This design was run with a modified .lib file in place of the original IHP SG13G2 PDK's. Gate delays, capacitances and power were changed (see the excerpt below), so these are not the results of the original IHP SG13G2. The PDK's .lef, .gds and wire RC files are unchanged.

<file path="src/rtl/logic_capture_if.sv">
// logic_capture_if: host register and sample-RAM signals of the logic-analyzer capture engine
interface logic_capture_if #(parameter int ADDR_W = 18);
    logic [31:0] status;
    logic [31:0] control;
    logic [31:0] config0;
    logic [31:0] config1;
    logic [7:0] datain;
    logic [7:0] dataout;
    logic we;
    logic en;
    logic [ADDR_W-1:0] address;
    modport master (
        input status, dataout, we, en, address,
        output control, config0, config1, datain
    );
    modport slave (
        output status, dataout, we, en, address,
        input control, config0, config1, datain
    );
endinterface

</file>
<file path="src/rtl/logic_capture.sv">
// logic_capture: 8-channel capture engine filling a circular sample RAM around a qualified edge trigger
module logic_capture #(
    parameter int ADDR_W = 18
) (
    input logic clk,
    input logic resetn,
    logic_capture_if.slave bus
);
    typedef enum logic [2:0] {
        IDLE    = 3'd0,
        PREFILL = 3'd1,
        ARMED   = 3'd2,
        POST    = 3'd3,
        DONE    = 3'd4
    } state_t;
    localparam logic [31:0] MAXC = 32'((64'd1 << ADDR_W) - 64'd1);
    state_t state;
    logic [7:0] s1, s, p;
    logic start_d, done, triggered, we;
    logic [ADDR_W-1:0] ptr, cnt, pre_c, post_c;
    logic [ADDR_W:0] cnt_inc;
    logic [17:0] trig_addr;
    logic [31:0] pre_raw;
    logic [7:0] qual_ok;
    logic [2:0] ch;
    logic edge_hit, trig_hit, start_rise, pre_reached, post_reached;
    logic unused_bits;
    for (genvar k = 0; k < 8; k++) begin : g_q
        assign qual_ok[k] = !bus.config0[2*k+17] || (s[k] == bus.config0[2*k+16]);
    end
    assign ch = bus.config0[2:0];
    assign edge_hit = bus.config0[3] ? (!p[ch] && s[ch]) : (p[ch] && !s[ch]);
    assign trig_hit = edge_hit && (&qual_ok);
    assign start_rise = bus.control[0] && !start_d;
    // config is read live, so a PRE edit mid-capture changes the prefill and post lengths at once
    assign pre_raw = {14'd0, bus.config1[17:0]};
    assign pre_c = ADDR_W'((pre_raw > MAXC) ? MAXC : pre_raw);
    assign post_c = ADDR_W'(MAXC) - pre_c;
    assign cnt_inc = {1'b0, cnt} + 1'b1;
    assign pre_reached = cnt_inc >= {1'b0, pre_c};
    assign post_reached = cnt_inc >= {1'b0, post_c};
    assign unused_bits = ^{bus.control[31:2], bus.config0[15:4], bus.config1[31:18]};
    assign bus.status = {trig_addr, 9'd0, triggered, done, state};
    assign bus.dataout = s;
    assign bus.we = we;
    assign bus.en = we;
    assign bus.address = ptr;
    always_ff @(posedge clk or posedge resetn) begin
        if (resetn) begin
            state <= IDLE;
            s1 <= '0;
            s <= '0;
            p <= '0;
            start_d <= 1'b0;
            done <= 1'b0;
            triggered <= 1'b0;
            we <= 1'b0;
            ptr <= '0;
            cnt <= '0;
            trig_addr <= '0;
        end else begin
            s1 <= bus.datain;
            s <= s1;
            p <= s;
            start_d <= bus.control[0];
            if (bus.control[1]) begin
                state <= IDLE;
                we <= 1'b0;
                done <= 1'b0;
                triggered <= 1'b0;
            end else begin
                case (state)
                    IDLE, DONE: if (start_rise) begin
                        ptr <= '0;
                        cnt <= '0;
                        done <= 1'b0;
                        triggered <= 1'b0;
                        we <= 1'b1;
                        state <= (pre_c == '0) ? ARMED : PREFILL;
                    end
                    PREFILL: begin
                        ptr <= ptr + 1'b1;
                        cnt <= cnt + 1'b1;
                        if (pre_reached) state <= ARMED;
                    end
                    // the trigger sample itself is written this cycle at ptr
                    ARMED: begin
                        ptr <= ptr + 1'b1;
                        if (trig_hit) begin
                            trig_addr <= 18'(ptr);
                            triggered <= 1'b1;
                            cnt <= '0;
                            state <= (post_c == '0) ? DONE : POST;
                            done <= (post_c == '0);
                            we <= (post_c != '0);
                        end
                    end
                    POST: begin
                        ptr <= ptr + 1'b1;
                        cnt <= cnt + 1'b1;
                        if (post_reached) begin
                            state <= DONE;
                            done <= 1'b1;
                            we <= 1'b0;
                        end
                    end
                    default: begin
                        state <= IDLE;
                        we <= 1'b0;
                    end
                endcase
            end
        end
    end
endmodule

</file>
<file path="src/flat_wrapper.sv">
// flat-port wrapper written by rule: the top's interface ports become plain ports
module logic_capture_flat 
#(
    parameter int ADDR_W = 18
)
  (clk, resetn, bus_status, bus_dataout, bus_we, bus_en, bus_address, bus_control, bus_config0, bus_config1, bus_datain);
  logic_capture_if #(.ADDR_W(ADDR_W)) bus_i ();
  input logic clk;
  input logic resetn;
  output wire logic [$bits(bus_i.status)-1:0] bus_status;
  output wire logic [$bits(bus_i.dataout)-1:0] bus_dataout;
  output wire logic [$bits(bus_i.we)-1:0] bus_we;
  output wire logic [$bits(bus_i.en)-1:0] bus_en;
  output wire logic [$bits(bus_i.address)-1:0] bus_address;
  input wire logic [$bits(bus_i.control)-1:0] bus_control;
  input wire logic [$bits(bus_i.config0)-1:0] bus_config0;
  input wire logic [$bits(bus_i.config1)-1:0] bus_config1;
  input wire logic [$bits(bus_i.datain)-1:0] bus_datain;
  assign bus_status = bus_i.status;
  assign bus_dataout = bus_i.dataout;
  assign bus_we = bus_i.we;
  assign bus_en = bus_i.en;
  assign bus_address = bus_i.address;
  assign bus_i.control = bus_control;
  assign bus_i.config0 = bus_config0;
  assign bus_i.config1 = bus_config1;
  assign bus_i.datain = bus_datain;
  logic_capture #(.ADDR_W(ADDR_W)) u_core (.clk(clk), .resetn(resetn), .bus(bus_i));
endmodule
</file>
<file path="config.mk">
export PLATFORM = ihp-sg13g2
export DESIGN_NAME = logic_capture_flat
export DESIGN_NICKNAME = d
export VERILOG_FILES = /design/src/rtl/logic_capture_if.sv /design/src/rtl/logic_capture.sv /design/src/flat_wrapper.sv
export SDC_FILE = /design/constraint.sdc
export NUM_CORES = 1
export LEC_CHECK = 0
export BUFFER_PORTS_ARGS = -buffer_cell sg13g2_buf_2
export CORE_AREA = 20 20 179 151
export CTS_CLUSTER_SIZE = 8
export DETAILED_ROUTE_END_ITERATION = 8
export DIE_AREA = 0 0 199 171
export LIB_FILES = /design/modified/sg13g2_stdcell_typ_1p20V_25C.lib
export MAX_ROUTING_LAYER = Metal4
export PLACE_DENSITY = 0.77
export RECOVER_POWER = 100
export SYNTH_ARGS = -nofsm -noshare
export SYNTH_HDL_FRONTEND = slang
export SYNTH_SLANG_ARGS = --single-unit
</file>
<file path="constraint.sdc">
create_clock -name clk -period 1.5 [get_ports clk]
set_input_delay 0.375 -clock clk [delete_from_list [all_inputs] [get_ports clk]]
set_output_delay 0.375 -clock clk [all_outputs]
set_load 0.01 [all_outputs]
</file>
<file path="ihp-sg13g2_excerpts/config.mk">
# Excerpt of ihp-sg13g2/config.mk
# The design's config.mk overrides what is set with ?=.
export DONT_USE_CELLS += \
sg13g2_lgcp_1 \
sg13g2_sighold \
sg13g2_slgcp_1 \
sg13g2_dfrbp_2
export MIN_ROUTING_LAYER    ?= Metal2
export MAX_ROUTING_LAYER    ?= Metal5
</file>
<file path="ihp-sg13g2_excerpts/tech.lef">
# Excerpt of ihp-sg13g2/lef/sg13g2_tech.lef
LAYER Metal1
  TYPE ROUTING ;
  DIRECTION HORIZONTAL ;
  PITCH 0.42 ;
  WIDTH 0.16 ;
END Metal1
LAYER Metal2
  TYPE ROUTING ;
  DIRECTION VERTICAL ;
  PITCH 0.48 ;
  WIDTH 0.20 ;
END Metal2
LAYER Metal3
  TYPE ROUTING ;
  DIRECTION HORIZONTAL ;
  PITCH 0.42 ;
  WIDTH 0.20 ;
END Metal3
LAYER Metal4
  TYPE ROUTING ;
  DIRECTION VERTICAL ;
  PITCH 0.48 ;
  WIDTH 0.20 ;
END Metal4
LAYER Metal5
  TYPE ROUTING ;
  DIRECTION HORIZONTAL ;
  PITCH 0.42 ;
  WIDTH 0.20 ;
END Metal5
# Excerpt of ihp-sg13g2/lef/sg13g2_stdcell.lef
SITE CoreSite
  CLASS CORE ;
  SIZE 0.48 BY 3.78 ;
END CoreSite
</file>
<file path="ihp-sg13g2_excerpts/setRC.tcl">
# Excerpt of ihp-sg13g2/setRC.tcl
# Resistance in kohm and capacitance in pF, per um of wire. Final timing uses extracted values instead.
set_layer_rc -layer Metal2 -resistance 2.53519E-03 -capacitance 1.69121E-04
set_layer_rc -layer Metal3 -resistance 1.54329E-03 -capacitance 1.82832E-04
set_layer_rc -layer Metal4 -resistance 6.31424E-04 -capacitance 1.66454E-04
set_layer_rc -layer Metal5 -resistance 6.84051E-04 -capacitance 8.57431E-05
set_wire_rc -signal -resistance 2.07259E-03 -capacitance 1.73072E-04
set_wire_rc -clock -resistance 2.48603E-03 -capacitance 1.44812E-04
</file>
<file path="ihp-sg13g2_excerpts/modified/cells.lib">
/* Modified .lib (not the original IHP SG13G2 values) */
/* An excerpt, not the whole library; the values are the modified ones that the flow read. It holds,
   for a selection of cell families, the type with the most total area after synthesis (run 1). It
   also covers part of the worst setup path after layout (run 1). Delay tables are given for some
   arcs of that path, cut to the rows and columns near its slews and loads. Of an arc's conditions,
   only those that set its delay on the path are kept. Further tables are examples, with their first
   few index points only. Other cells, attributes and tables are omitted. */
/* /design/modified/sg13g2_stdcell_typ_1p20V_25C.lib (modified) */
library (sg13g2_stdcell_typ_1p20V_25C) {
  delay_model : table_lookup;
  capacitive_load_unit (1,pf);
  leakage_power_unit : "1pW";
  time_unit : "1ns";
  voltage_unit : "1V";
  nom_voltage : 1.2;
  power_lut_template (POWER_7x7ds1) {
    variable_1 : input_transition_time;
    variable_2 : total_output_net_capacitance;
  }
  lu_table_template (TIMING_DELAY_7x7ds1) {
    variable_1 : input_net_transition;
    variable_2 : total_output_net_capacitance;
  }
  power_lut_template (passive_POWER_7x1ds1) {
    variable_1 : input_transition_time;
  }
  cell (sg13g2_a21oi_1) {
    area : 9.072;
    cell_leakage_power : 194.611;
    pin (Y) {
      direction : "output";
      function : "!((A1*A2)+B1)";
      timing () {
        related_pin : "B1";
        timing_sense : negative_unate;
        timing_type : combinational;
        when : "(A1 * !A2)";
        cell_fall (TIMING_DELAY_7x7ds1) {
          index_1 ("0.0966, 0.174, 0.3294");
          index_2 ("0.001, 0.0234");
          values ( \
            "0.0396436, 0.108471", \
            "0.0500782, 0.139517", \
            "0.0635072, 0.18608" \
          );
        }
      }
    }
    pin (A1) {
      direction : "input";
      capacitance : 0.00322489;
      rise_capacitance : 0.00319493;
      fall_capacitance : 0.00325485;
    }
    pin (A2) {
      direction : "input";
      capacitance : 0.00326295;
      rise_capacitance : 0.00331253;
      fall_capacitance : 0.00321338;
    }
    pin (B1) {
      direction : "input";
      capacitance : 0.00307977;
      rise_capacitance : 0.00315522;
      fall_capacitance : 0.00300434;
    }
  }
  cell (sg13g2_and4_1) {
    area : 14.5152;
    cell_leakage_power : 306.856;
    pin (X) {
      direction : "output";
      function : "(A*B*C*D)";
    }
    pin (A) {
      direction : "input";
      capacitance : 0.0020617;
      rise_capacitance : 0.00205007;
      fall_capacitance : 0.00207333;
    }
    pin (B) {
      direction : "input";
      capacitance : 0.00217134;
      rise_capacitance : 0.00220133;
      fall_capacitance : 0.00214134;
    }
    pin (C) {
      direction : "input";
      capacitance : 0.00216734;
      rise_capacitance : 0.00220542;
      fall_capacitance : 0.00212925;
    }
    pin (D) {
      direction : "input";
      capacitance : 0.00217426;
      rise_capacitance : 0.00222056;
      fall_capacitance : 0.00212795;
    }
  }
  cell (sg13g2_and4_2) {
    area : 16.3296;
    pin (X) {
      direction : "output";
      function : "(A*B*C*D)";
      timing () {
        related_pin : "B";
        timing_sense : positive_unate;
        timing_type : combinational;
        cell_rise (TIMING_DELAY_7x7ds1) {
          index_1 ("0.0186, 0.0966");
          index_2 ("0.001, 0.0468");
          values ( \
            "0.0981842, 0.160877", \
            "0.117668, 0.18032" \
          );
        }
      }
    }
    pin (A) {
      direction : "input";
      capacitance : 0.00206509;
      rise_capacitance : 0.00205751;
      fall_capacitance : 0.00207269;
    }
    pin (B) {
      direction : "input";
      capacitance : 0.00216854;
      rise_capacitance : 0.0022026;
      fall_capacitance : 0.0021345;
    }
    pin (C) {
      direction : "input";
      capacitance : 0.00216664;
      rise_capacitance : 0.00220875;
      fall_capacitance : 0.00212453;
    }
    pin (D) {
      direction : "input";
      capacitance : 0.00217248;
      rise_capacitance : 0.00222277;
      fall_capacitance : 0.00212218;
    }
  }
  cell (sg13g2_buf_1) {
    area : 7.2576;
    cell_leakage_power : 262.554;
    pin (X) {
      direction : "output";
      function : "A";
    }
    pin (A) {
      direction : "input";
      capacitance : 0.0026708;
      rise_capacitance : 0.00270542;
      fall_capacitance : 0.00263618;
    }
  }
  cell (sg13g2_buf_2) {
    area : 9.072;
    pin (X) {
      direction : "output";
      function : "A";
      timing () {
        related_pin : "A";
        timing_sense : positive_unate;
        timing_type : combinational;
        cell_rise (TIMING_DELAY_7x7ds1) {
          index_1 ("0.0186, 0.0966, 0.174");
          index_2 ("0.001, 0.0468");
          values ( \
            "0.0398085, 0.0896034", \
            "0.066391, 0.116953", \
            "0.0835904, 0.135205" \
          );
        }
      }
    }
    pin (A) {
      direction : "input";
      capacitance : 0.00309073;
      rise_capacitance : 0.00314234;
      fall_capacitance : 0.00303911;
    }
  }
  cell (sg13g2_dfrbpq_1) {
    area : 48.9888;
    cell_leakage_power : 832.141;
    pin (Q) {
      direction : "output";
      function : "IQ";
    }
    pin (CLK) {
      direction : "input";
      capacitance : 0.00249271;
      rise_capacitance : 0.00267242;
      fall_capacitance : 0.00228306;
      internal_power () {
        rise_power (passive_POWER_7x1ds1) {
          index_1 ("0.0186, 0.0966, 0.174");
          values ( \
            "0.00684902, 0.00660951, 0.00662588" \
          );
        }
      }
    }
    pin (D) {
      direction : "input";
      capacitance : 0.00127766;
      rise_capacitance : 0.00126858;
      fall_capacitance : 0.00128675;
    }
    pin (RESET_B) {
      direction : "input";
      capacitance : 0.00457799;
      rise_capacitance : 0.00458693;
      fall_capacitance : 0.00457054;
    }
    ff (IQ,IQN) {
      clear : "RESET_B'";
      clocked_on : "CLK";
      next_state : "D";
    }
  }
  cell (sg13g2_dfrbpq_2) {
    area : 50.8032;
    pin (Q) {
      direction : "output";
      function : "IQ";
      timing () {
        related_pin : "CLK";
        timing_sense : non_unate;
        timing_type : rising_edge;
        cell_rise (TIMING_DELAY_7x7ds1) {
          index_1 ("0.0186, 0.0966, 0.174");
          index_2 ("0.001, 0.0468, 0.078");
          values ( \
            "0.169154, 0.241637, 0.285632", \
            "0.207078, 0.279553, 0.323514", \
            "0.233022, 0.305481, 0.3494" \
          );
        }
      }
    }
    pin (CLK) {
      direction : "input";
      capacitance : 0.00250115;
      rise_capacitance : 0.00268116;
      fall_capacitance : 0.00229114;
    }
    pin (D) {
      direction : "input";
      capacitance : 0.00128095;
      rise_capacitance : 0.001272;
      fall_capacitance : 0.00128992;
    }
    pin (RESET_B) {
      direction : "input";
      capacitance : 0.00461765;
      rise_capacitance : 0.00462697;
      fall_capacitance : 0.00460988;
    }
    ff (IQ,IQN) {
      clear : "RESET_B'";
      clocked_on : "CLK";
      next_state : "D";
    }
  }
  cell (sg13g2_inv_1) {
    area : 5.4432;
    cell_leakage_power : 131.047;
    pin (Y) {
      direction : "output";
      function : "!(A)";
      timing () {
        related_pin : "A";
        timing_sense : negative_unate;
        timing_type : combinational;
        cell_rise (TIMING_DELAY_7x7ds1) {
          index_1 ("0.0186, 0.0966");
          index_2 ("0.001, 0.0234");
          values ( \
            "0.0143953, 0.0594278", \
            "0.0278834, 0.0891653" \
          );
        }
      }
    }
    pin (A) {
      direction : "input";
      capacitance : 0.00266673;
      rise_capacitance : 0.00271486;
      fall_capacitance : 0.00261861;
    }
  }
  cell (sg13g2_mux2_1) {
    area : 18.144;
    cell_leakage_power : 559.19;
    pin (X) {
      direction : "output";
      function : "(!S*A0)+(S*A1)";
      timing () {
        related_pin : "S";
        timing_sense : negative_unate;
        timing_type : combinational;
        when : "(A0 * !A1)";
        cell_fall (TIMING_DELAY_7x7ds1) {
          index_1 ("0.0186, 0.0966");
          index_2 ("0.001, 0.0234");
          values ( \
            "0.0970249, 0.143279", \
            "0.120394, 0.166598" \
          );
        }
      }
      internal_power () {
        related_pin : "S";
        rise_power (POWER_7x7ds1) {
          index_1 ("0.0186, 0.0966");
          index_2 ("0.001, 0.0234");
          values ( \
            "0.00499222, 0.00520155", \
            "0.00494199, 0.0051407" \
          );
        }
      }
    }
    pin (A0) {
      direction : "input";
      capacitance : 0.00233566;
      rise_capacitance : 0.00237133;
      fall_capacitance : 0.00229999;
    }
    pin (A1) {
      direction : "input";
      capacitance : 0.00242307;
      rise_capacitance : 0.0024586;
      fall_capacitance : 0.00238755;
    }
    pin (S) {
      direction : "input";
      capacitance : 0.00424226;
      rise_capacitance : 0.00428114;
      fall_capacitance : 0.00420339;
    }
  }
  cell (sg13g2_nand3_1) {
    area : 9.072;
    cell_leakage_power : 159.548;
    pin (Y) {
      direction : "output";
      function : "!(A*B*C)";
    }
    pin (A) {
      direction : "input";
      capacitance : 0.00302376;
      rise_capacitance : 0.00306153;
      fall_capacitance : 0.00298599;
    }
    pin (B) {
      direction : "input";
      capacitance : 0.00315996;
      rise_capacitance : 0.00327066;
      fall_capacitance : 0.00304927;
    }
    pin (C) {
      direction : "input";
      capacitance : 0.00312813;
      rise_capacitance : 0.00325526;
      fall_capacitance : 0.00300099;
    }
  }
  cell (sg13g2_nand4_1) {
    area : 10.8864;
    pin (Y) {
      direction : "output";
      function : "!(A*B*C*D)";
      timing () {
        related_pin : "C";
        timing_sense : negative_unate;
        timing_type : combinational;
        cell_fall (TIMING_DELAY_7x7ds1) {
          index_1 ("0.0186, 0.0966");
          index_2 ("0.001, 0.0234");
          values ( \
            "0.0490976, 0.159411", \
            "0.0650008, 0.178003" \
          );
        }
      }
    }
    pin (A) {
      direction : "input";
      capacitance : 0.00301458;
      rise_capacitance : 0.00304759;
      fall_capacitance : 0.00298156;
    }
    pin (B) {
      direction : "input";
      capacitance : 0.00316086;
      rise_capacitance : 0.00326233;
      fall_capacitance : 0.00305937;
    }
    pin (C) {
      direction : "input";
      capacitance : 0.00318052;
      rise_capacitance : 0.00329534;
      fall_capacitance : 0.00306571;
    }
    pin (D) {
      direction : "input";
      capacitance : 0.00314931;
      rise_capacitance : 0.00327733;
      fall_capacitance : 0.00302129;
    }
  }
  cell (sg13g2_nor2_1) {
    area : 7.2576;
    cell_leakage_power : 147.604;
    pin (Y) {
      direction : "output";
      function : "!(A+B)";
    }
    pin (A) {
      direction : "input";
      capacitance : 0.00307109;
      rise_capacitance : 0.0030423;
      fall_capacitance : 0.00309987;
    }
    pin (B) {
      direction : "input";
      capacitance : 0.00294825;
      rise_capacitance : 0.0030227;
      fall_capacitance : 0.00287379;
    }
  }
  cell (sg13g2_nor4_2) {
    area : 21.7728;
    pin (Y) {
      direction : "output";
      function : "!(A+B+C+D)";
      timing () {
        related_pin : "A";
        timing_sense : negative_unate;
        timing_type : combinational;
        cell_rise (TIMING_DELAY_7x7ds1) {
          index_1 ("0.0186, 0.0966");
          index_2 ("0.001, 0.0468");
          values ( \
            "0.0989716, 0.343641", \
            "0.121627, 0.366787" \
          );
        }
      }
    }
    pin (A) {
      direction : "input";
      capacitance : 0.00581647;
      rise_capacitance : 0.00574927;
      fall_capacitance : 0.00588365;
    }
    pin (B) {
      direction : "input";
      capacitance : 0.00577433;
      rise_capacitance : 0.00575681;
      fall_capacitance : 0.00579185;
    }
    pin (C) {
      direction : "input";
      capacitance : 0.00572878;
      rise_capacitance : 0.00575715;
      fall_capacitance : 0.00570041;
    }
    pin (D) {
      direction : "input";
      capacitance : 0.00558931;
      rise_capacitance : 0.00577587;
      fall_capacitance : 0.00540275;
    }
  }
  cell (sg13g2_o21ai_1) {
    area : 9.072;
    cell_leakage_power : 214.022;
    pin (Y) {
      direction : "output";
      function : "!((A1+A2)*B1)";
      timing () {
        related_pin : "A1";
        timing_sense : negative_unate;
        timing_type : combinational;
        cell_rise (TIMING_DELAY_7x7ds1) {
          index_1 ("0.0186, 0.0966, 0.174");
          index_2 ("0.001, 0.0234, 0.039");
          values ( \
            "0.05481, 0.183374, 0.271407", \
            "0.0781856, 0.209946, 0.298211", \
            "0.0933849, 0.232687, 0.321275" \
          );
        }
      }
      internal_power () {
        related_pin : "B1";
        rise_power (POWER_7x7ds1) {
          index_1 ("0.0186, 0.0966");
          index_2 ("0.001, 0.0234");
          values ( \
            "0.00086307, 0.0011248", \
            "0.00078491, 0.00100451" \
          );
        }
      }
    }
    pin (A1) {
      direction : "input";
      capacitance : 0.0028321;
      rise_capacitance : 0.00290991;
      fall_capacitance : 0.00275429;
    }
    pin (A2) {
      direction : "input";
      capacitance : 0.0028061;
      rise_capacitance : 0.00296313;
      fall_capacitance : 0.00264907;
    }
    pin (B1) {
      direction : "input";
      capacitance : 0.00269609;
      rise_capacitance : 0.00277168;
      fall_capacitance : 0.0026205;
    }
  }
  cell (sg13g2_or2_1) {
    area : 9.072;
    cell_leakage_power : 147.066;
    pin (X) {
      direction : "output";
      function : "(A+B)";
      timing () {
        related_pin : "A";
        timing_sense : positive_unate;
        timing_type : combinational;
        cell_rise (TIMING_DELAY_7x7ds1) {
          index_1 ("0.0186, 0.0966, 0.174");
          index_2 ("0.001, 0.0234");
          values ( \
            "0.035511, 0.0770748", \
            "0.0589242, 0.100818", \
            "0.0740231, 0.116464" \
          );
        }
      }
    }
    pin (A) {
      direction : "input";
      capacitance : 0.0021725;
      rise_capacitance : 0.00216418;
      fall_capacitance : 0.00218081;
    }
    pin (B) {
      direction : "input";
      capacitance : 0.00202147;
      rise_capacitance : 0.00206708;
      fall_capacitance : 0.00197584;
    }
  }
  cell (sg13g2_tielo) {
    area : 7.2576;
    cell_leakage_power : 92.5568;
    pin (L_LO) {
      direction : "output";
      function : "0";
    }
  }
  cell (sg13g2_xnor2_1) {
    area : 14.5152;
    pin (Y) {
      direction : "output";
      function : "!(A^B)";
      timing () {
        related_pin : "B";
        timing_sense : non_unate;
        timing_type : combinational;
        cell_rise (TIMING_DELAY_7x7ds1) {
          index_1 ("0.0186, 0.0966, 0.174");
          index_2 ("0.001, 0.0234, 0.039");
          values ( \
            "0.0428974, 0.163991, 0.245912", \
            "0.0686496, 0.196763, 0.278948", \
            "0.0848003, 0.227952, 0.311019" \
          );
        }
      }
    }
    pin (A) {
      direction : "input";
      capacitance : 0.00590288;
      rise_capacitance : 0.00593773;
      fall_capacitance : 0.00586803;
    }
    pin (B) {
      direction : "input";
      capacitance : 0.00534273;
      rise_capacitance : 0.00536509;
      fall_capacitance : 0.00532036;
    }
  }
  cell (sg13g2_xor2_1) {
    area : 14.5152;
    cell_leakage_power : 288.315;
    pin (X) {
      direction : "output";
      function : "(A^B)";
    }
    pin (A) {
      direction : "input";
      capacitance : 0.00603253;
      rise_capacitance : 0.00610433;
      fall_capacitance : 0.00596072;
    }
    pin (B) {
      direction : "input";
      capacitance : 0.00539239;
      rise_capacitance : 0.00547761;
      fall_capacitance : 0.00530717;
    }
  }
}
</file>
The following results are with the modified .lib, not the original.
Use of the excerpt's cells after synthesis (run 1)

Cells by type:

| cell             | count | area (um^2) |
|---|---|---|
| dfrbpq_1         | 85    | 4164.0 |
| o21ai_1          | 60    | 544.3 |
| mux2_1           | 25    | 453.6 |
| buf_1            | 49    | 355.6 |
| a21oi_1          | 37    | 335.7 |
| nor2_1           | 46    | 333.8 |
| xor2_1           | 20    | 290.3 |
| nand3_1          | 31    | 281.2 |
| xnor2_1          | 18    | 261.3 |
| nand4_1          | 17    | 185.1 |
| and4_1           | 12    | 174.2 |
| inv_1            | 26    | 141.5 |
| buf_2            | 10    | 90.7 |
| or2_1            | 8     | 72.6 |
| nor4_2           | 2     | 43.5 |
| tielo            | 1     | 7.3 |
| other types (17) | 181   | 2038.9 |
| all cells        | 628   | 9773.7 |

Slew, load and delay along the final worst setup path (run 1)

Loads are pin plus wire capacitance. Wire resistance can move a delay away from a plain table lookup.

Kind: register to register
Launch clock arrival: 0.2122 ns

Arcs:

| cell     | timing arc | edges      | wire delay to the input (ns) | slew at the input (ns) | load capacitance (pF) | arc delay (ns) | output arrival (ns) |
|---|---|---|---|---|---|---|---|
| dfrbpq_2 | CLK->Q     | rise->rise | 0.0000                       | 0.0188                 | 0.0252                | 0.2074         | 0.4196 |
| and4_2   | B->X       | rise->rise | 0.0005                       | 0.0634                 | 0.0377                | 0.1587         | 0.5788 |
| buf_2    | A->X       | rise->rise | 0.0016                       | 0.0709                 | 0.0155                | 0.0735         | 0.6539 |
| nand4_1  | C->Y       | rise->fall | 0.0002                       | 0.0308                 | 0.0033                | 0.0629         | 0.7170 |
| buf_1    | A->X       | fall->fall | 0.0000                       | 0.0502                 | 0.0268                | 0.0915         | 0.8086 |
| xnor2_1  | B->Y       | fall->rise | 0.0004                       | 0.0634                 | 0.0107                | 0.1116         | 0.9207 |
| a21oi_1  | B1->Y      | rise->fall | 0.0001                       | 0.1089                 | 0.0084                | 0.0651         | 0.9858 |
| nor4_2   | A->Y       | fall->rise | 0.0001                       | 0.0792                 | 0.0124                | 0.1772         | 1.1632 |
| nor3_2   | C->Y       | rise->fall | 0.0002                       | 0.1437                 | 0.0111                | 0.0627         | 1.2261 |
| a21o_1   | A1->X      | fall->fall | 0.0001                       | 0.0491                 | 0.0170                | 0.1344         | 1.3606 |
| nor2_2   | A->Y       | fall->rise | 0.0002                       | 0.0618                 | 0.0089                | 0.0689         | 1.4298 |
| mux2_1   | S->X       | rise->fall | 0.0000                       | 0.0571                 | 0.0034                | 0.1134         | 1.5432 |

Arrival: 1.5433 ns
Data required time: 1.5913 ns
Path slack: 0.0480 ns

The following results are with the modified .lib, not the original.
==> results of run 1 <==
[logic make-up after synthesis]
family | synth area share [%]
buf+inv | 6.98
compound gates | 15.4
xor+xnor | 5.64
flops | 42.6
simple gates | 22.7
mux | 6.59
other cells | 0.0743
[state kept, by name, indices dropped and copies added (netlist names)]
name                flops
u_core.bus.address     18
u_core.cnt             18
u_core.trig_addr       18
u_core.bus.dataout      8
u_core.p                8
u_core.s1               8
u_core.state            3
u_core.bus.en           1
u_core.done             1
u_core.start_d          1
u_core.triggered        1
[metal layers]
layer	share of wire (%)	global-route usage, %
Metal2	54	21.4
Metal3	43	12.5
Metal4	3.4	0.199
Metal5	0	-
[layout make-up]
cell class / instances / area share, %
repair buffers: 197 / 13.4
inverters: 26 / 1.21
clock buffers: 28 / 7.07
tie cells: 9 / 0.557
multi-input cells: 453 / 42.2
flip-flops and latches: 85 / 35.6
[repair_timing]
action | CTS | global route
setup buffers | 0 | 14
resized for setup | 0 | 13
endpoints found under the setup margin | 0 | 5
[power by group]
part           internal (mW)  switching [mW]
Sequential              2.06           0.108
Clock                   1.10           0.750
Combinational          0.372           0.786
Total                   3.53            1.64
[critical path: cells and delay by family (launching register included)]
| kind | cells | cell delay [ns] |
|---|---|---|
| AOI/OAI and AO/OA | 2 | 0.20 |
| xor gates and xnor gates | 1 | 0.11 |
| buffers and inverters | 2 | 0.16 |
| DFF | 1 | 0.21 |
| muxes | 1 | 0.11 |
| and+or+nand+nor | 5 | 0.53 |
[Yosys cell counts, drive strengths merged (8+ instances only)]
| cell type | count |
|---|---|
| dfrbpq | 85 |
| buf | 63 |
| o21ai | 60 |
| nor2 | 49 |
| a21oi | 37 |
| nand2 | 36 |
| nand3 | 31 |
| nor3 | 28 |
| inv | 26 |
| a21o | 25 |
| mux2 | 25 |
| xor2 | 20 |
| xnor2 | 18 |
| nand4 | 17 |
| nor2b | 16 |
| nand2b | 13 |
| a221oi | 12 |
| a22oi | 12 |
| and4 | 12 |
| nor4 | 11 |
| and2 | 8 |
| or2 | 8 |
[metrics by stage]
step | utilization (%) | setup TNS, ns
floorplan | - | 0
global route | 59.4 | -0.224
detailed placement | 54.9 | -1.02
CTS | 59.1 | 0
finish | 59.4 | 0
global placement | 54.9 | -0.453
[worst max-delay path by stage]
stage / slack (ns) / end / cells after the start / from
2_1_floorplan: 0.07 / u_core.state[0]$_DFFE_PP0P_ / 10 / bus_config1[3]
3_3_place_gp: -0.04 / u_core.cnt[6]$_DFFE_PP0P_ / 11 / bus_config0[2]
3_5_place_dp: -0.07 / u_core.cnt[7]$_DFFE_PP0P_ / 11 / bus_config0[2]
4_1_cts: 0.02 / u_core.state[0]$_DFFE_PP0P_ / 10 / u_core.cnt[6]$_DFFE_PP0P_
5_1_grt: -0.06 / u_core.state[0]$_DFFE_PP0P_ / 11 / u_core.cnt[6]$_DFFE_PP0P_
6_report: 0.05 / u_core.state[0]$_DFFE_PP0P_ / 11 / u_core.cnt[6]$_DFFE_PP0P_
==> results.sh, run 1 <==
export IMPL_ir_worst_vdd_mv=3.08
export IMPL_grt_pass1_wl_mm=33.5
export IMPL_wl_per_cell_um=26.5
export IMPL_grt_pass1_vias=5036
export IMPL_multi_input_area_sq_um=4950
export IMPL_rsz0062_at_grt="true"
export IMPL_synth_seq_cells=85
export IMPL_netlist_area_leader_share_pct=42.6
export IMPL_setup_viol=0
export IMPL_hp_class="reg -> reg"
export IMPL_placed_area_sq_um=10800
export IMPL_power_total_mw=5.18
export IMPL_routed_via_count=5045
export IMPL_cp_arrival_ns=1.54
export IMPL_reg2reg_from="u_core.cnt[6]$_DFFE_PP0P_"
export IMPL_setup_ws_ns=0.0480
export IMPL_fmax_mhz=689
export IMPL_start_util_pct=49.5
export IMPL_place_ws_ns=-0.0717
export IMPL_routed_wirelength_mm=21.2
export IMPL_slew_violations=0
export IMPL_postRouteAntennaNets=0
export IMPL_synth_cell_type_count=33
export IMPL_clock_latency_ns=0.21
export IMPL_critical_path_class="reg -> reg"
export IMPL_dr_pass1_iters=4
export IMPL_ctsHtreeMaxLevel=4
export IMPL_cts_tree="done"
export IMPL_power_leakage_nw=966
export IMPL_antenna_found_initial=0
export IMPL_io_buffers=100
export IMPL_grt_max_degree=17
export IMPL_area_growth_pct=20.0
export IMPL_num_fill_cells=1061
export IMPL_hold_viol=0
export IMPL_ys_seq_area_share_pct=42.6
export IMPL_failed_checks="fanout limit"
export IMPL_max_stage_delay_ns=0.21
export IMPL_diodes=0
export IMPL_via_per_inst=6.32
export IMPL_clk_pin_slew_ns=0.02
export IMPL_clk_path_buf_depth=2
export IMPL_status="complete, but fails checks"
export IMPL_synth_avg_cell_area_sq_um=15.6
export IMPL_instances_no_fill=798
export IMPL_reg2reg_to="u_core.state[0]$_DFFE_PP0P_"
export IMPL_drv_fanout=1
export IMPL_slew_headroom_pct=85.3
export IMPL_min_to="u_core.bus.dataout[4]$_DFF_PP0_"
export IMPL_place_hpwl_mm=16.9
export IMPL_wl_metal3_mm=9.12
export IMPL_critPathLaunchType="register"
export IMPL_wl_metal4_um=711
export IMPL_min_period_over_period_pct=96.8
export IMPL_power_density_nw_per_um2=442
export IMPL_fp_dieH_um=171
export IMPL_design_area_sq_um=11700
export IMPL_crit_chain="and4_2 -> buf_2 -> nand4_1 -> buf_1 -> xnor2_1 -> a21oi_1 -> nor4_2 -> nor3_2 -> a21o_1 -> nor2_2 -> mux2_1"
export IMPL_die_area_sq_um=34000
export IMPL_drt_iter0_markers=280
export IMPL_yosys_area_top_type="dfrbpq_1"
export IMPL_critPathRequiredTime_ns=1.59
export IMPL_grt_overflow_total=0
export IMPL_hold_depth=0
export IMPL_drive_gt1_share_pct=11.8
export IMPL_synthTopCellsByArea="dfrbpq_1 (43%), o21ai_1 (5.6%), mux2_1 (4.6%)"
export IMPL_metal2_length_mm=11.3
export IMPL_cp_end_kind="register"
export IMPL_worst_pin_slew_ns=0.368
export IMPL_rows=33
export IMPL_place_gp_congestion=0.691
export IMPL_fin_crit_ns=1.45
export IMPL_place_inst=756
export IMPL_tap_cells=0
export IMPL_cts_sinks=85
export IMPL_regToRegSetupSlack_ns=0.05
export IMPL_cpMaxStageDelayCell="dfrbpq_2"
export IMPL_grt_use_total_pct=11.5
export IMPL_root_buffer="buf_8"
export IMPL_hold_start="u_core.s1[4]$_DFF_PP0_"
export IMPL_nets=895
export IMPL_maxCapViolations=0
export IMPL_final_cell_mix="buf_1 (151), dfrbpq_1 (79), o21ai_1 (60)"
export IMPL_core_area_sq_um=19800
export IMPL_synth_flop_cell="dfrbpq_1"
export IMPL_r2r_cells=11
export IMPL_pin_count=166
export IMPL_fin_skew_ns=0.00672
export IMPL_whs_ns=0.190
export IMPL_drc=0
export IMPL_syn_inst=628
export IMPL_cts_hold_buf=0
export IMPL_cp_max_fo=5
export IMPL_numCtsBuffers=17
export IMPL_ys_warn_count=1
export IMPL_final_common_cell="buf_1"
export IMPL_register_area_sq_um=4170
export IMPL_syn_cell_area_sq_um=9770
export IMPL_die_x_um=199
Power figures use the tool's default switching activity.
==> run 2, diff against run 1 <==
- CORE_AREA: 20 20 179 151 -> 20 20 171 144
- DIE_AREA: 0 0 199 171 -> 0 0 191 164
- PLACE_DENSITY: 0.77 -> 0.81
- clock period: 1.5 -> 1.8 ns (I/O delays scaled with it)
The following results are with the modified .lib, not the original.
==> results.sh, run 2 (synthesis gave the netlist of run 1 again) <==
export IMPL_status="complete, but fails checks"
export IMPL_failed_checks="fanout limit"
export IMPL_cts_resized=0
export IMPL_crit_chain="buf_1 -> mux4_1 -> nor2b_1 -> mux4_1 -> nand2b_1 -> o21ai_1 -> a22oi_1 -> nor2_1 -> buf_1 -> o21ai_1 -> a21o_1"
export IMPL_cts_tree="done"
export IMPL_regToRegSetupSlack_ns=0.20
export IMPL_setup_ws_ns=0.152
export IMPL_maxCapViolations=0
export IMPL_multi_input_area_sq_um=4900
export IMPL_rsz0062_at_grt="false"
export IMPL_die_area_sq_um=31300
export IMPL_fp_dieH_um=164
export IMPL_postRouteAntennaNets=0
export IMPL_num_fill_cells=934
export IMPL_setup_viol=0
export IMPL_via_per_inst=6.74
export IMPL_grt_pass1_vias=5085
export IMPL_clock_latency_ns=0.22
export IMPL_place_hpwl_mm=16.7
export IMPL_slew_violations=0
export IMPL_cp_buffers_inverters=2
export IMPL_drive_gt1_share_pct=9.14
export IMPL_final_cell_mix="buf_1 (118), dfrbpq_1 (85), o21ai_1 (60)"
export IMPL_hold_viol=0
export IMPL_diodes=0
export IMPL_place_inst=727
export IMPL_final_util_pct=62.0
export IMPL_max_stage_delay_ns=0.22
export IMPL_cp_arrival_ns=1.75
export IMPL_clk_path_buf_depth=2
export IMPL_drv_fanout=1
export IMPL_slew_headroom_pct=85.3
export IMPL_register_area_sq_um=4160
export IMPL_root_buffer="buf_8"
export IMPL_dr_pass1_iters=5
export IMPL_fin_crit_ns=1.65
export IMPL_routed_via_count=5090
export IMPL_critical_path_top_delay_family="simple AND/OR/NAND/NOR gates"
export IMPL_cpMaxStageDelayCell="nor2_1"
export IMPL_core_area_sq_um=18200
export IMPL_worst_setup_path_startpoint="bus_config0[2]"
export IMPL_nets=852
export IMPL_start_util_pct=53.6
export IMPL_cp_end_kind="register"
export IMPL_cts_sinks=85
export IMPL_cts_hold_buf=0
export IMPL_pin_count=166
export IMPL_io_buffers=100
export IMPL_place_ws_ns=0.108
export IMPL_area_growth_pct=15.7
export IMPL_r2r_cells=9
export IMPL_critPathRequiredTime_ns=1.90
export IMPL_grt_use_total_pct=12.5
export IMPL_hold_depth=0
export IMPL_routed_wirelength_mm=20.9
export IMPL_post_cts_setup_buffers=0
export IMPL_numCtsBuffers=17
export IMPL_worst_pin_slew_ns=0.368
export IMPL_grt_max_degree=17
export IMPL_fin_skew_ns=0.0113
export IMPL_ctsHtreeMaxLevel=4
export IMPL_die_x_um=191
export IMPL_min_period_over_period_pct=91.5
export IMPL_place_gp_congestion=0.719
export IMPL_drc=0
export IMPL_final_common_cell="buf_1"
export IMPL_critical_path_class="in -> reg"
export IMPL_hp_class="reg -> reg"
export IMPL_drt_iter0_markers=312
export IMPL_wl_per_cell_um=27.7
export IMPL_clk_pin_slew_ns=0.02
export IMPL_critPathLaunchType="input port"
export IMPL_antenna_found_initial=0
export IMPL_grt_overflow_total=0
export IMPL_fmax_mhz=607
export IMPL_power_density_nw_per_um2=375
export IMPL_hold_start="u_core.s1[3]$_DFF_PP0_"
export IMPL_power_leakage_nw=853
export IMPL_rows=32
export IMPL_grt_pass1_wl_mm=33.1
export IMPL_cp_max_fo=6
export IMPL_reg2reg_from="u_core.cnt[9]$_DFFE_PP0P_"
export IMPL_tap_cells=0
export IMPL_instances_no_fill=755
export IMPL_reg2reg_to="u_core.state[0]$_DFFE_PP0P_"
export IMPL_min_to="u_core.bus.dataout[3]$_DFF_PP0_"
export IMPL_tns_ns=0
export IMPL_ir_worst_vdd_mv=7.22
## run 2: changes by cell type in the layout (fill, tap and decap cells not counted), moves of 4 or more
cell	change
buf_1	-33
buf_2	-7
dfrbpq_1	+6
dfrbpq_2	-6
nor3_1	+4
nor3_2	-4
## run 2: layer usage
metal | vias up | track usage [%] | wire length, um
Metal5 | - | - | 0
Metal4 | 0 | 0.176 | 905
Metal3 | 201 | 13.2 | 8860
Metal1 | 2513 | - | -
Metal2 | 2376 | 23.9 | 11200
## run 2: metrics by stage
step,total power [mW],area [sq um],hold WS [ns]
finish,4.24,11300,0.187
global route,4.44,11300,0.178
CTS,4.28,11400,0.183
detailed placement,2.70,10600,0.186
global placement,2.64,10600,0.186
floorplan,2.41,9830,0.185
## run 2: worst max-delay path by stage
stage                                                   end  slack, ns  depth (start not counted)
final                             u_core.cnt[3]$_DFFE_PP0P_       0.15                         11
after global routing            u_core.state[0]$_DFFE_PP0P_       0.05                          9
after CTS                       u_core.state[0]$_DFFE_PP0P_       0.24                          9
after detailed placement         u_core.cnt[15]$_DFFE_PP0P_       0.11                         11
after global placement            u_core.cnt[6]$_DFFE_PP0P_       0.14                         11
after floorplan           u_core.bus.address[0]$_DFFE_PP0P_       0.20                          1
## run 2: power breakdown
part	switching, mW	internal [mW]
registers	0.121	1.72
clock network	0.625	0.917
logic	0.601	0.257
total	1.35	2.89
## run 2: final cells by class
type	instances	area share, %
multi-input combinational	453	43.4
sequential	85	36.8
timing repair buffer	154	10.6
clock buffer	28	7.33
inverter	26	1.25
tie	9	0.578
==> run 3, diff against run 2 <==
- CORE_AREA: 20 20 171 144 -> 18 18 169 142
- DIE_AREA: 0 0 191 164 -> 0 0 187 160
The following results are with the modified .lib, not the original.
==> results.sh, run 3 (synthesis gave the netlist of run 1 again) <==
export IMPL_fin_crit_ns=1.58
export IMPL_crit_chain="buf_1 -> mux4_1 -> nor2b_1 -> mux4_1 -> nand2b_1 -> o21ai_1 -> a22oi_1 -> nor2_2 -> buf_1 -> o21ai_1 -> a21o_1"
export IMPL_hp_class="reg -> reg"
export IMPL_power_total_mw=4.22
export IMPL_hold_start="u_core.s1[0]$_DFF_PP0_"
export IMPL_power_density_nw_per_um2=372
export IMPL_rows=32
export IMPL_diodes=0
export IMPL_pin_count=166
export IMPL_via_per_inst=6.67
export IMPL_dr_pass1_iters=5
export IMPL_clk_pin_slew_ns=0.02
export IMPL_place_ws_ns=0.102
export IMPL_status="complete, but fails checks"
export IMPL_wl_per_cell_um=26.5
export IMPL_ir_worst_vdd_mv=11.8
export IMPL_drt_iter0_markers=391
export IMPL_root_buffer="buf_8"
export IMPL_core_area_sq_um=18200
export IMPL_grt_use_metal3_pct=13.3
export IMPL_regToRegSetupSlack_ns=0.22
export IMPL_min_to="u_core.bus.dataout[0]$_DFF_PP0_"
export IMPL_critPathLaunchType="input port"
export IMPL_grt_pass1_vias=4859
export IMPL_instances_no_fill=759
export IMPL_cp_max_fo=8
export IMPL_ctsHtreeMaxLevel=4
export IMPL_cts_resized=0
export IMPL_cp_arrival_ns=1.68
export IMPL_critical_path_top_delay_family="compound AO/OA/AOI/OAI gates"
export IMPL_setup_viol=0
export IMPL_register_area_sq_um=4160
export IMPL_place_inst=731
export IMPL_nets=856
export IMPL_grt_pass1_wl_mm=32.1
export IMPL_r2r_cells=11
export IMPL_power_leakage_nw=848
export IMPL_final_common_cell="buf_1"
export IMPL_whs_ns=0.190
export IMPL_numCtsBuffers=17
export IMPL_place_hpwl_mm=16.0
export IMPL_io_buffers=100
export IMPL_placed_area_sq_um=10600
export IMPL_multi_input_area_sq_um=4910
export IMPL_worst_setup_path_startpoint="bus_config0[2]"
export IMPL_drive_gt1_share_pct=9.09
export IMPL_busiest_layer="Metal2"
export IMPL_failed_checks="fanout limit"
export IMPL_place_gp_congestion=0.644
export IMPL_cp_buffers_inverters=2
export IMPL_slew_headroom_pct=85.1
export IMPL_tns_ns=0
export IMPL_worst_pin_slew_ns=0.373
export IMPL_die_area_sq_um=29900
export IMPL_antenna_found_initial=0
export IMPL_cpMaxStageDelayCell="mux4_1"
export IMPL_metal4_usage_pct=0.248
export IMPL_design_area_sq_um=11300
export IMPL_reg2reg_to="u_core.state[0]$_DFFE_PP0P_"
export IMPL_maxCapViolations=0
export IMPL_critical_path_class="in -> reg"
export IMPL_num_fill_cells=926
export IMPL_slew_violations=0
export IMPL_grt_use_total_pct=12.3
export IMPL_start_util_pct=53.6
export IMPL_hold_viol=0
export IMPL_final_util_pct=62.2
export IMPL_final_cell_mix="buf_1 (123), dfrbpq_1 (85), o21ai_1 (60)"
export IMPL_postRouteAntennaNets=0
export IMPL_die_x_um=187
export IMPL_max_stage_delay_ns=0.18
export IMPL_cts_sinks=85
export IMPL_cp_end_kind="register"
export IMPL_clock_latency_ns=0.21
export IMPL_drc=0
export IMPL_grt_overflow_total=0
export IMPL_clk_path_buf_depth=2
export IMPL_routed_via_count=5064
export IMPL_grt_util_metal2_pct=23.0
export IMPL_reg2reg_from="u_core.cnt[2]$_DFFE_PP0P_"
export IMPL_drv_fanout=1
export IMPL_tap_cells=0
export IMPL_fp_dieH_um=160
export IMPL_cts_tree="done"
export IMPL_hold_depth=0
export IMPL_post_cts_setup_buffers=0
export IMPL_fin_skew_ns=0.00707
export IMPL_critPathRequiredTime_ns=1.90
export IMPL_routed_wirelength_mm=20.1
export IMPL_setup_ws_ns=0.221
export IMPL_rsz0062_at_grt="false"
export IMPL_fmax_mhz=633
export IMPL_cts_hold_buf=0
export IMPL_min_period_over_period_pct=87.7
export IMPL_area_growth_pct=16.0
export IMPL_grt_max_degree=17
[run 3: cell count changes in the layout (fill, tap and decap cells not counted), sizes merged]
cell  before  now
buf      182  186
[run 3: report_power, final]
part,internal (mW),total (mW),switching (mW)
sequential,1.72,1.84,0.120
combinational,0.257,0.840,0.582
clock,0.917,1.55,0.630
total,2.89,4.22,1.33
[run 3: area by class of cell]
class / count / share of cell area, %
Tie cell: 9 / 0.576
Clock buffer: 28 / 7.31
Multi-Input combinational cell: 453 / 43.3
Inverter: 26 / 1.25
Sequential cell: 85 / 36.7
Timing Repair Buffer: 158 / 10.8
[run 3: worst max-delay path by stage]
stage / depth (start not counted) / to
2_1_floorplan: 1 / u_core.bus.address[0]$_DFFE_PP0P_
3_3_place_gp: 11 / u_core.cnt[7]$_DFFE_PP0P_
3_5_place_dp: 11 / u_core.cnt[6]$_DFFE_PP0P_
4_1_cts: 11 / u_core.state[0]$_DFFE_PP0P_
5_1_grt: 11 / u_core.state[0]$_DFFE_PP0P_
6_report: 11 / u_core.cnt[6]$_DFFE_PP0P_
[run 3: layer usage]
metal | vias to the layer above | wire length [um]
Metal4 | 0 | 974
Metal1 | 2525 | -
Metal5 | - | 0
Metal3 | 223 | 8610
Metal2 | 2316 | 10500
